File: config.mk
export PLATFORM = ihp-sg13g2
export DESIGN_NAME = call_stack_ctrl
export DESIGN_NICKNAME = d
export VERILOG_FILES = /design/src/rtl/cpu_pkg.sv /design/src/rtl/ras_mem.sv /design/src/rtl/call_stack_ctrl.sv
export SDC_FILE = /design/constraint.sdc
export NUM_CORES = 1
export LEC_CHECK = 0
export BUFFER_PORTS_ARGS = -buffer_cell sg13g2_buf_2
export CAP_MARGIN = 5
export CORE_MARGIN = 18
export CORE_UTILIZATION = 45
export DETAILED_ROUTE_END_ITERATION = 10
export GPL_TIMING_DRIVEN = 0
export PLACE_DENSITY = 0.67
export SETUP_SLACK_MARGIN = 0.15
export SYNTH_ARGS = -nofsm -noshare
export SYNTH_HDL_FRONTEND = slang
export SYNTH_SLANG_ARGS = --single-unit
export TNS_END_PERCENT = 10
File: constraint.sdc
create_clock -name clk -period 1.4 [get_ports clk]
set_clock_uncertainty 0.15 [all_clocks]
set_input_delay 0.14 -clock clk [delete_from_list [all_inputs] [get_ports clk]]
set_output_delay 0.14 -clock clk [all_outputs]
set_load 0.03 [all_outputs]
File: src/rtl/cpu_pkg.sv
// Shared definitions for the return-address stack: FSM states and default sizing.
package cpu_pkg;

  localparam int unsigned DEFAULT_DEPTH = 8;
  localparam int unsigned DEFAULT_AW    = 12;

  typedef enum logic {
    NORMAL = 1'b0,
    ERROR  = 1'b1
  } stack_state_e;

endpackage

File: src/rtl/ras_mem.sv
// Return-address storage: DEPTH x AW register array, one write port, one
// combinational read port. Contents are not reset; validity is tracked by
// the controller's count.
module ras_mem import cpu_pkg::*; #(
  parameter int unsigned DEPTH = DEFAULT_DEPTH,
  parameter int unsigned AW    = DEFAULT_AW
) (
  input  logic                     clk,
  input  logic                     we,
  input  logic [$clog2(DEPTH)-1:0] waddr,
  input  logic [AW-1:0]            wdata,
  input  logic [$clog2(DEPTH)-1:0] raddr,
  output logic [AW-1:0]            rdata
);

  logic [AW-1:0] mem [DEPTH];

  // Write port: store the return address at the requested slot.
  always_ff @(posedge clk) begin
    if (we) mem[waddr] <= wdata;
  end

  // Read port: the top entry is visible in the same cycle.
  always_comb begin
    rdata = mem[raddr];
  end

endmodule

File: src/rtl/call_stack_ctrl.sv
// Return-address stack controller: circular top pointer, entry count,
// sticky overflow/underflow flags and a NORMAL/ERROR FSM around ras_mem.
module call_stack_ctrl import cpu_pkg::*; #(
  parameter int unsigned DEPTH = DEFAULT_DEPTH,
  parameter int unsigned AW    = DEFAULT_AW
) (
  input  logic                     clk,
  input  logic                     rst_n,
  input  logic                     push,
  input  logic                     pop,
  input  logic [AW-1:0]            push_addr,
  input  logic                     flush,
  input  logic                     clr_err,
  output logic [AW-1:0]            top_addr,
  output logic [$clog2(DEPTH):0]   count,
  output logic                     empty,
  output logic                     full,
  output logic                     ovf,
  output logic                     unf,
  output logic                     err
);

  localparam int unsigned SPW = $clog2(DEPTH);
  localparam int unsigned CW  = SPW + 1;
  localparam logic [CW-1:0] FULL_CNT = CW'(DEPTH);

  stack_state_e   state_q, state_d;
  logic [SPW-1:0] sp_q, sp_d;
  logic [CW-1:0]  count_q, count_d;
  logic           ovf_q, ovf_d;
  logic           unf_q, unf_d;
  logic           set_ovf, set_unf;
  logic           op_en;
  logic           we;
  logic [SPW-1:0] waddr;
  logic [AW-1:0]  rd_data;
  logic           is_empty, is_full;

  assign is_empty = (count_q == '0);
  assign is_full  = (count_q == FULL_CNT);

  ras_mem #(
    .DEPTH (DEPTH),
    .AW    (AW)
  ) u_mem (
    .clk   (clk),
    .we    (we),
    .waddr (waddr),
    .wdata (push_addr),
    .raddr (sp_q),
    .rdata (rd_data)
  );

  // FSM state register.
  always_ff @(posedge clk or negedge rst_n) begin
    if (!rst_n) state_q <= NORMAL;
    else        state_q <= state_d;
  end

  // FSM next state: any flag being set traps to ERROR; clr_err releases it.
  always_comb begin
    state_d = state_q;
    unique case (state_q)
      NORMAL: if (set_ovf || set_unf) state_d = ERROR;
      ERROR:  if (clr_err)            state_d = NORMAL;
      default: state_d = NORMAL;
    endcase
  end

  // FSM outputs: stack operations only run in NORMAL.
  always_comb begin
    err   = (state_q == ERROR);
    op_en = (state_q == NORMAL);
  end

  // Datapath next state. Flush and clr_err both suppress push/pop; flush
  // owns the pointer/count, clr_err owns the flags, so both may act at once.
  always_comb begin
    sp_d    = sp_q;
    count_d = count_q;
    ovf_d   = ovf_q;
    unf_d   = unf_q;
    set_ovf = 1'b0;
    set_unf = 1'b0;
    we      = 1'b0;
    waddr   = sp_q + 1'b1;

    if (flush) begin
      sp_d    = '0;
      count_d = '0;
    end

    if (clr_err) begin
      ovf_d = 1'b0;
      unf_d = 1'b0;
    end

    if (op_en && !flush && !clr_err) begin
      unique case ({push, pop})
        2'b10: begin
          we   = 1'b1;
          sp_d = sp_q + 1'b1;
          if (is_full) set_ovf = 1'b1;
          else         count_d = count_q + 1'b1;
        end
        2'b01: begin
          if (is_empty) begin
            set_unf = 1'b1;
          end else begin
            sp_d    = sp_q - 1'b1;
            count_d = count_q - 1'b1;
          end
        end
        2'b11: begin
          we = 1'b1;
          if (is_empty) begin
            sp_d    = sp_q + 1'b1;
            count_d = count_q + 1'b1;
            set_unf = 1'b1;
          end else begin
            waddr = sp_q;
          end
        end
        default: ;
      endcase
    end

    if (set_ovf) ovf_d = 1'b1;
    if (set_unf) unf_d = 1'b1;
  end

  // Pointer, count and sticky flag registers.
  always_ff @(posedge clk or negedge rst_n) begin
    if (!rst_n) begin
      sp_q    <= '0;
      count_q <= '0;
      ovf_q   <= 1'b0;
      unf_q   <= 1'b0;
    end else begin
      sp_q    <= sp_d;
      count_q <= count_d;
      ovf_q   <= ovf_d;
      unf_q   <= unf_d;
    end
  end

  // Status outputs; top reads as zero whenever the stack is empty.
  always_comb begin
    top_addr = is_empty ? '0 : rd_data;
    count    = count_q;
    empty    = is_empty;
    full     = is_full;
    ovf      = ovf_q;
    unf      = unf_q;
  end

endmodule

Word level (Yosys, flattened, before mapping):

Memories as Yosys holds them, arrays and structs flattened.
Index checks and enable logic that the tools add are counted.

* input port bits: 18
* logic and storage cells: 56
* output and inout bits: 21
* memories kept: 1
* RAM bits: 96
* register bits after elaboration: 10

Memories
* u_mem.mem: words 8, width 12, rd ports 1, clocked after memory_dff 0, write ports 1, line ras_mem.sv:16 `logic [AW-1:0] mem [DEPTH];`

* bitwise logic cells: 1
* mux-type cells: 31
* reductions and logical operators: 10
* equal/unequal tests: 4
* add/subtract/negate cells: 4

Operators by type and width (number)
* 3-bit two-way mux: 7
* 4-bit two-way mux: 5
* 1-bit two-way mux: 15
* 12-bit two-way mux: 1
* 4-bit case mux with 3 select lines: 1
* 3-bit case mux with 3 select lines: 1
* 4-bit by 1-bit adder with 4-bit output (second input constant): 1
* 2-bit == test (second input constant): 2
* 4-bit == test (second input constant): 1
* 4-bit logical NOT: 1
* 2-bit nonzero test: 2
* 2-bit OR reduction: 2
* 4-bit by 1-bit subtractor with 4-bit output (second input constant): 1
* 3-bit by 1-bit adder with 3-bit output (second input constant): 1
* 3-bit by 1-bit subtractor with 3-bit output (second input constant): 1
* 2-bit by 1-bit == test with 1-bit output (second input constant): 1
* 1-bit logical AND: 2
* 1-bit logical NOT: 2
* 1-bit case mux with 2 select lines: 1
* 1-bit logical OR: 1
* 1-bit inverter: 1

Depth between registers and ports, before layout:

Gate-level depths: netlist of run 1.

* depth after elaboration: 7
* gate-level depth with buffers: 9
* depth with buffers taken out: 5

Hierarchy:

A second synthesis of run 1 with hierarchy kept.

* cells, all modules: 369
* area, all modules: 9505.6 um^2

By module, submodules not included
* ras_mem: area each 7990.6 um^2, instances 1, cells each 258, seq. area each 4702.9 um^2
* call_stack_ctrl: area each 1515.0 um^2, instances 1, cells each 111, seq. area each 489.9 um^2

Least setup slack after synthesis of run 1:

No wires, ideal clock.

* path type: reg-to-reg
* start: register count_q[0], in the netlist count[0]
* end: memory u_mem.mem[1][10] in the netlist's numbering
* data required time: 1128 ps
* arrival: 1296 ps
* cell stages (with the launch flop): 9
* path buffers: 3
* library setup time: 122 ps
* period minus slack after synthesis: 1568 ps
* setup slack: -168 ps
* path through: dfrbpq_1 > buf_16 > or4_1 > buf_8 > inv_16 > nor3_2 > nor4_2 > buf_8 > mux2_1

* longest elaborated chain between the ends: 4

Ends and longest elaborated chain
* start, declared: line call_stack_ctrl.sv:29 `logic [CW-1:0] count_q, count_d;`
* start signal, assigned: line call_stack_ctrl.sv:141 `count_q <= count_d;`
* 4-bit logical NOT: line call_stack_ctrl.sv:39 `assign is_empty = (count_q == '0);`
* 3-bit two-way mux: line call_stack_ctrl.sv:116 `if (is_empty) begin`
* 3-bit two-way mux: line call_stack_ctrl.sv:99 `unique case ({push, pop})`
* 3-bit two-way mux: line call_stack_ctrl.sv:98 `if (op_en && !flush && !clr_err) begin`
* end, declared: line ras_mem.sv:16

Every way passes these cells.

Worst setup path in the final report of run 1:

* start: register sp_q[1]
* end: output port top_addr[3]

* longest elaborated chain between the ends: 2

Ends and longest elaborated chain
* start, declared: line call_stack_ctrl.sv:28 `logic [SPW-1:0] sp_q, sp_d;`
* start signal, assigned: line call_stack_ctrl.sv:140 `sp_q <= sp_d;`
* memory 8 x 12 bit
* 12-bit two-way mux: line call_stack_ctrl.sv:149 `top_addr = is_empty ? '0 : rd_data;`
* end, declared: line call_stack_ctrl.sv:14 `output logic [AW-1:0] top_addr,`

Every way passes these cells.

==> flow_summary.ini, run 1 <==
[logic_synthesis]
ys_seq_area_share_pct = 52.7
syn_area_um2 = 9850
yosysWarnings = 1
synth_top_cells_by_area = dfrbpq_1 53%, mux2_1 18%, mux4_1 9.3%, nand2_1 2.6%, buf_8 2.2%
synthFlopType = dfrbpq_1
syn_inst = 416
yosys.area.top_type = dfrbpq_1
yosysTopAreaCellShare_pct = 52.7
yosysMostFrequentCell = dfrbpq_1
synth.distinct_cells = 36
syn_avg_cell_area_um2 = 23.7
synth_common_cells = 106 x dfrbpq_1, 100 x mux2_1, 35 x nand2_1
synth-seq-cells = 106

[route]
wl_per_cell_um = 31.9
via_per_inst = 6.15
vias = 3883
ant_nets = 0
routed_wl_um = 20100
remaining_drc_errors = 0
drt_first_pass_iters = 4
drt_iter0_drc = 240

[job]
max-cap-violations = 0

[status]
violations = fanout limit, setup timing
status = complete, but fails checks

[sta]
drv_fanout = 1
layout_min_cycle_time_ns = 1.62
setup_viol = 109
finalMaxSlewViolations = 0
slew-limit-headroom_pct = 88.4
hold_ws_ns = 0.0273
period_share_pct = 116
hold_viol_final = 0
tns_ns = -16.42
rsz0062_at_grt = yes
max_slew.worst_pin.slew_ns = 0.291
fmax_ghz = 0.618
setup_slack_ns = -0.218

[global_routing]
grt_overflow = 0
grt_pass1_wl_um = 30400
antenna_found_initial = 0
gr-usage-all-layers_pct = 8.21
grt_pass1_vias = 4107
grt_max_degree = 17

[floorplanning]
ios = 39
die-area_um2 = 33800
start_util_pct = 46.6
tapCellCount = 0
rows = 38
die_w_um = 184
coreArea_um2 = 21200
fp.dieH_um = 184

[final_layout]
ff_latch_area_um2 = 5200
nNetsFinal = 645
antenna_cells = 0
multi_input_area_um2 = 4110
instances_no_fill = 631
area_delta_synth_final_pct = 37.4
fillers = 970
fin_area_um2 = 13500
final_core_util_pct = 64.0
drive_above_1_share_pct = 23.6

[setup_path]
worstPathArrival_ns = 1.33
critical_path_required_ns = 1.11
cp-start-kind = flop
crit_fanout = 8
path_class = flop to output pin
worst_setup_path_end_kind = output pin
reg2reg_from = count[1]
worstSetupStartpoint = sp_q[1]

[clock_network]
clockRootBuffer = buf_8
clock-sinks = 106
clockBufferDepth = 2
path_clk_slew_ns = 0.03
clk_latency_ns = 0.30
cts_buffers = 17
cts_tree = built
cts_max_level = 4

[place]
dpl.hpwl_um = 13700
dp_cells = 559
placed_area_um2 = 11000
placement.io_buffers = 23
place_ws_ns = -0.878
gp_congestion = 0.466

[power_and_ir_drop]
p_per_area_nw_per_um2 = 761
cellLeakagePower_nw = 606
p_total_mw = 10.3
peakVddDrop_uv = 22800

[hold_path]
hold_class = input port to flop
min_from = pop
==> cell usage in the layout (no fill, tap or decap), types with 5 or more instances in the layout <==
cell and instances:
a21o_1 5, dfrbpq_2 6, nand3_1 6, nor3_1 5
a21oi_2 14, buf_4 6, o21ai_1 8, buf_1 32
nor2_1 12, nand2_2 9, nand2b_1 5, inv_1 14
buf_2 29, mux4_1 24, dfrbpq_1 100, buf_8 40
nand2_1 27, mux2_1 100, tiehi 96, buf_16 36
dlygate4sd3_1 14, a22oi_1 6
==> worst max-delay path: stages, from the launching register on <==
cell      delay (ns)
dfrbpq_2        0.18
buf_8           0.08
buf_16          0.07
buf_16          0.07
buf_16          0.07
buf_16          0.08
mux4_1          0.22
nand2_2         0.06
a21oi_2         0.09
buf_8           0.10
==> power breakdown <==
group          switching, mW  internal [mW]  total, mW
Combinational          0.826           1.45       2.28
Clock                  0.893           1.72       2.62
Sequential             0.260           5.15       5.41
Total                   1.98           8.32       10.3
==> sequential cells by signal (all words and copies together), names as in the netlist <==
signal     flops
count          4
err            1
ovf            1
sp_q           3
u_mem.mem     96
unf            1
==> final cells by class <==
class	instances	area share (%)
Inverter	9	0.576
Buffer	45	6.00
Tie cell	96	5.15
Timing Repair Buffer	97	13.7
Multi-Input combinational cell	255	30.4
Sequential cell	106	38.4
Clock inverter	6	0.241
Clock buffer	17	5.53
==> per-layer routing <==
layer   global-route usage (%)  routed length [um]
Metal2                    20.7               10300
Metal3                    12.9                8840
Metal4                   0.146                 991
Metal5                       0                  23
==> worst paths after layout <==
| check | end | slack (ns) | depth (start not counted) |
|---|---|---|---|
| max | top_addr[3] | -0.22 | 9 |
| min | unf | 0.03 | 4 |
| max reg2reg | u_mem.mem[1][6] | -0.21 | 10 |
| min reg2reg | ovf | 0.14 | 2 |
| max in group asynchronous | count[1] | 0.53 | 3 |
| min in group asynchronous | ovf | 0.26 | 2 |
==> logic make-up after synthesis <==
kind of cell | count (synthesis) | synth area share, %
muxes | 124 | 27.7
DFF | 106 | 52.7
and+or+nand+nor | 88 | 8.29
buffers and inverters | 54 | 6.61
AOI/OAI and AO/OA | 41 | 4.34
xor gates and xnor gates | 2 | 0.295
other | 1 | 0.0737
==> what timing repair did <==
action                                  in CTS  in global routing
resized for setup                          150                 19
setup buffers                               26                  7
pin swaps                                   17                 14
endpoints found under the setup margin     114                114
hold buffers                                16                  0
hold endpoints to repair                    95                  0
No activity file was read; power rests on OpenSTA's default activity.
==> inputs of run 2 (changes only) <==
--- a/config.mk
+++ b/config.mk
@@ -11,6 +11,7 @@
 export CORE_UTILIZATION = 45
 export DETAILED_ROUTE_END_ITERATION = 10
 export GPL_TIMING_DRIVEN = 0
+export MAX_ROUTING_LAYER = Metal4
 export PLACE_DENSITY = 0.67
 export SETUP_SLACK_MARGIN = 0.15
 export SYNTH_ARGS = -nofsm -noshare
==> run 2 against run 1 <==
  * The flow still finishes with violations (fanout limit, setup timing)
  * Sequential power about the same
  * Critical path depth unchanged
  * Combinational power about the same
  * Critical path type unchanged
  * Largest cell class unchanged
  * Largest power group unchanged
==> flow_summary.ini, run 2 (synthesized netlist as in run 1, its figures left out) <==
[clock_network]
cts_tree = built
path_clk_slew_ns = 0.03
cts_buffers = 17
cts_max_level = 4
clk_latency_ns = 0.30
clock-sinks = 106
clockBufferDepth = 2
clockRootBuffer = buf_8

[setup_path]
cp-start-kind = flop
cpPeakStageDelay_ns = 0.22
worst_setup_path_end_kind = output pin
crit_slowest_cell = mux4_1
critical_path_required_ns = 1.11
crit_path_frequent_cell = buf_16
reg2reg_from = count[1]
worstSetupStartpoint = sp_q[1]
worstPathCellList = buf_8 > buf_16 > buf_16 > buf_16 > buf_16 > mux4_1 > nand2_2 > a21oi_2 > buf_8
crit_fanout = 8
path_class = flop to output pin
worstPathArrival_ns = 1.33

[job]
max-cap-violations = 0

[route]
wl_per_cell_um = 31.9
via_per_inst = 6.13
routed_wl_um = 20100
ant_nets = 0
drt_iter0_drc = 234
remaining_drc_errors = 0
vias = 3871
drt_first_pass_iters = 4

[status]
violations = fanout limit, setup timing
status = complete, but fails checks

[floorplanning]
rows = 38
ios = 39
die-area_um2 = 33800
die_w_um = 184
tapCellCount = 0
coreArea_um2 = 21200
fp.dieH_um = 184
start_util_pct = 46.6

[global_routing]
grt_overflow = 0
gr-usage-all-layers_pct = 11.4
grt_pass1_wl_um = 30500
grt_pass1_vias = 4131
antenna_found_initial = 0
grt_max_degree = 17

[sta]
finalMaxSlewViolations = 0
slew-limit-headroom_pct = 88.8
rsz0062_at_grt = yes
setup_slack_ns = -0.221
layout_min_cycle_time_ns = 1.62
drv_fanout = 1
hold_viol_final = 0
setup_viol = 109
period_share_pct = 116
fmax_ghz = 0.617
max_slew.worst_pin.slew_ns = 0.280

[power_and_ir_drop]
power_frac_seq_pct = 52.5
p_per_area_nw_per_um2 = 762
p_total_mw = 10.3
cellLeakagePower_nw = 606
power_frac_clock_pct = 25.5
peakVddDrop_uv = 33700
power_switching_mw = 1.99
internal_power_mw = 8.32
swShare_pct = 19.3
power_frac_comb_pct = 22.1

[final_layout]
largest_reg_flops = 96
antenna_cells = 0
regMostFlops = u_mem.mem
fillers = 971
nNetsFinal = 645
drive_above_1_share_pct = 23.6
area_delta_synth_final_pct = 37.2
final_cell_mix = 100 x mux2_1, 100 x dfrbpq_1, 96 x tiehi, 39 x buf_8, 36 x buf_16

[place]
dpl.hpwl_um = 13700
place_ws_ns = -0.878
gp_congestion = 0.573
placement.io_buffers = 23

[hold_path]
hold_class = input port to flop
min_from = pop
-- run 2: cell count changes in the layout (fill, tap and decap cells not counted) --
| cell | before | now |
|---|---|---|
| buf_8 | 40 | 39 |
| buf_2 | 29 | 30 |
-- run 2: worst paths after layout --
| kind | endpoint | slack, ns | depth (start not counted) |
|---|---|---|---|
| min in group asynchronous | ovf | 0.26 | 2 |
| worst max register to register | u_mem.mem[3][7] | -0.20 | 10 |
| worst min-delay path | unf | 0.03 | 4 |
| worst min register to register | ovf | 0.14 | 2 |
| worst max-delay path | top_addr[3] | -0.22 | 9 |
| max in group asynchronous | count[1] | 0.53 | 3 |
-- run 2: repair_timing --
action / CTS / global route
pin swaps: 17 / 14
hold buffers: 16 / 0
setup buffers: 26 / 7
hold endpoints to repair: 95 / 0
gates resized for setup: 150 / 19
endpoints found under the setup margin: 114 / 114
-- run 2: power by group through the flow --
stage | Combinational, mW | Clock (mW) | Sequential (mW)
global route | 2.42 | 2.76 | 5.46
floorplan | 1.36 | 0 | 5.35
detailed placement | 1.71 | 0 | 5.43
CTS | 2.23 | 2.65 | 5.41
finish | 2.28 | 2.62 | 5.41
global placement | 1.64 | 0 | 5.40
-- run 2: metal layers --
metal   wire length [um]  up-vias  GRT usage (%)  part of all wire, %
Metal1                 -     1943              -                    -
Metal2             10300     1794           20.7                   51
Metal3              8790      134           12.9                   44
Metal4              1010        0          0.146                  5.0
Metal5                 0        -              -                    0
-- run 2: metrics by stage --
stage / std cells / utilization (%) / setup TNS (ns) / hold WS [ns] / cell area, um2
after global routing: 631 / 63.9 / -24.22 / 0.0252 / 13500
after floorplan: 511 / - / -3.69 / 0.0870 / 10600
final: 631 / 63.9 / -16.47 / 0.0263 / 13500
after CTS: 624 / 63.1 / -17.39 / 0.00632 / 13400
after detailed placement: 559 / 51.8 / -57.04 / 0.117 / 11000
after global placement: 534 / 51.0 / -15.27 / 0.114 / 10800
-- run 2: worst max-delay path: cells and delay by family, from the launching register on --
| family | cells | cell delay [ns] |
|---|---|---|
| mux | 1 | 0.22 |
| buf+inv | 6 | 0.47 |
| flops | 1 | 0.18 |
| simple gates | 1 | 0.06 |
| compound gates | 1 | 0.09 |
-- run 2: area by class of cell --
| cell class | instances | area (um2) | area share (%) |
|---|---|---|---|
| multi-input cells | 255 | 4110 | 30.4 |
| clock buffers | 17 | 749 | 5.54 |
| clock inverters | 6 | 32.7 | 0.241 |
| inverters | 9 | 78.0 | 0.577 |
| plain buffers | 45 | 813 | 6.01 |
| repair buffers | 97 | 1840 | 13.6 |
| flip-flops and latches | 106 | 5200 | 38.5 |
| tie cells | 96 | 697 | 5.15 |
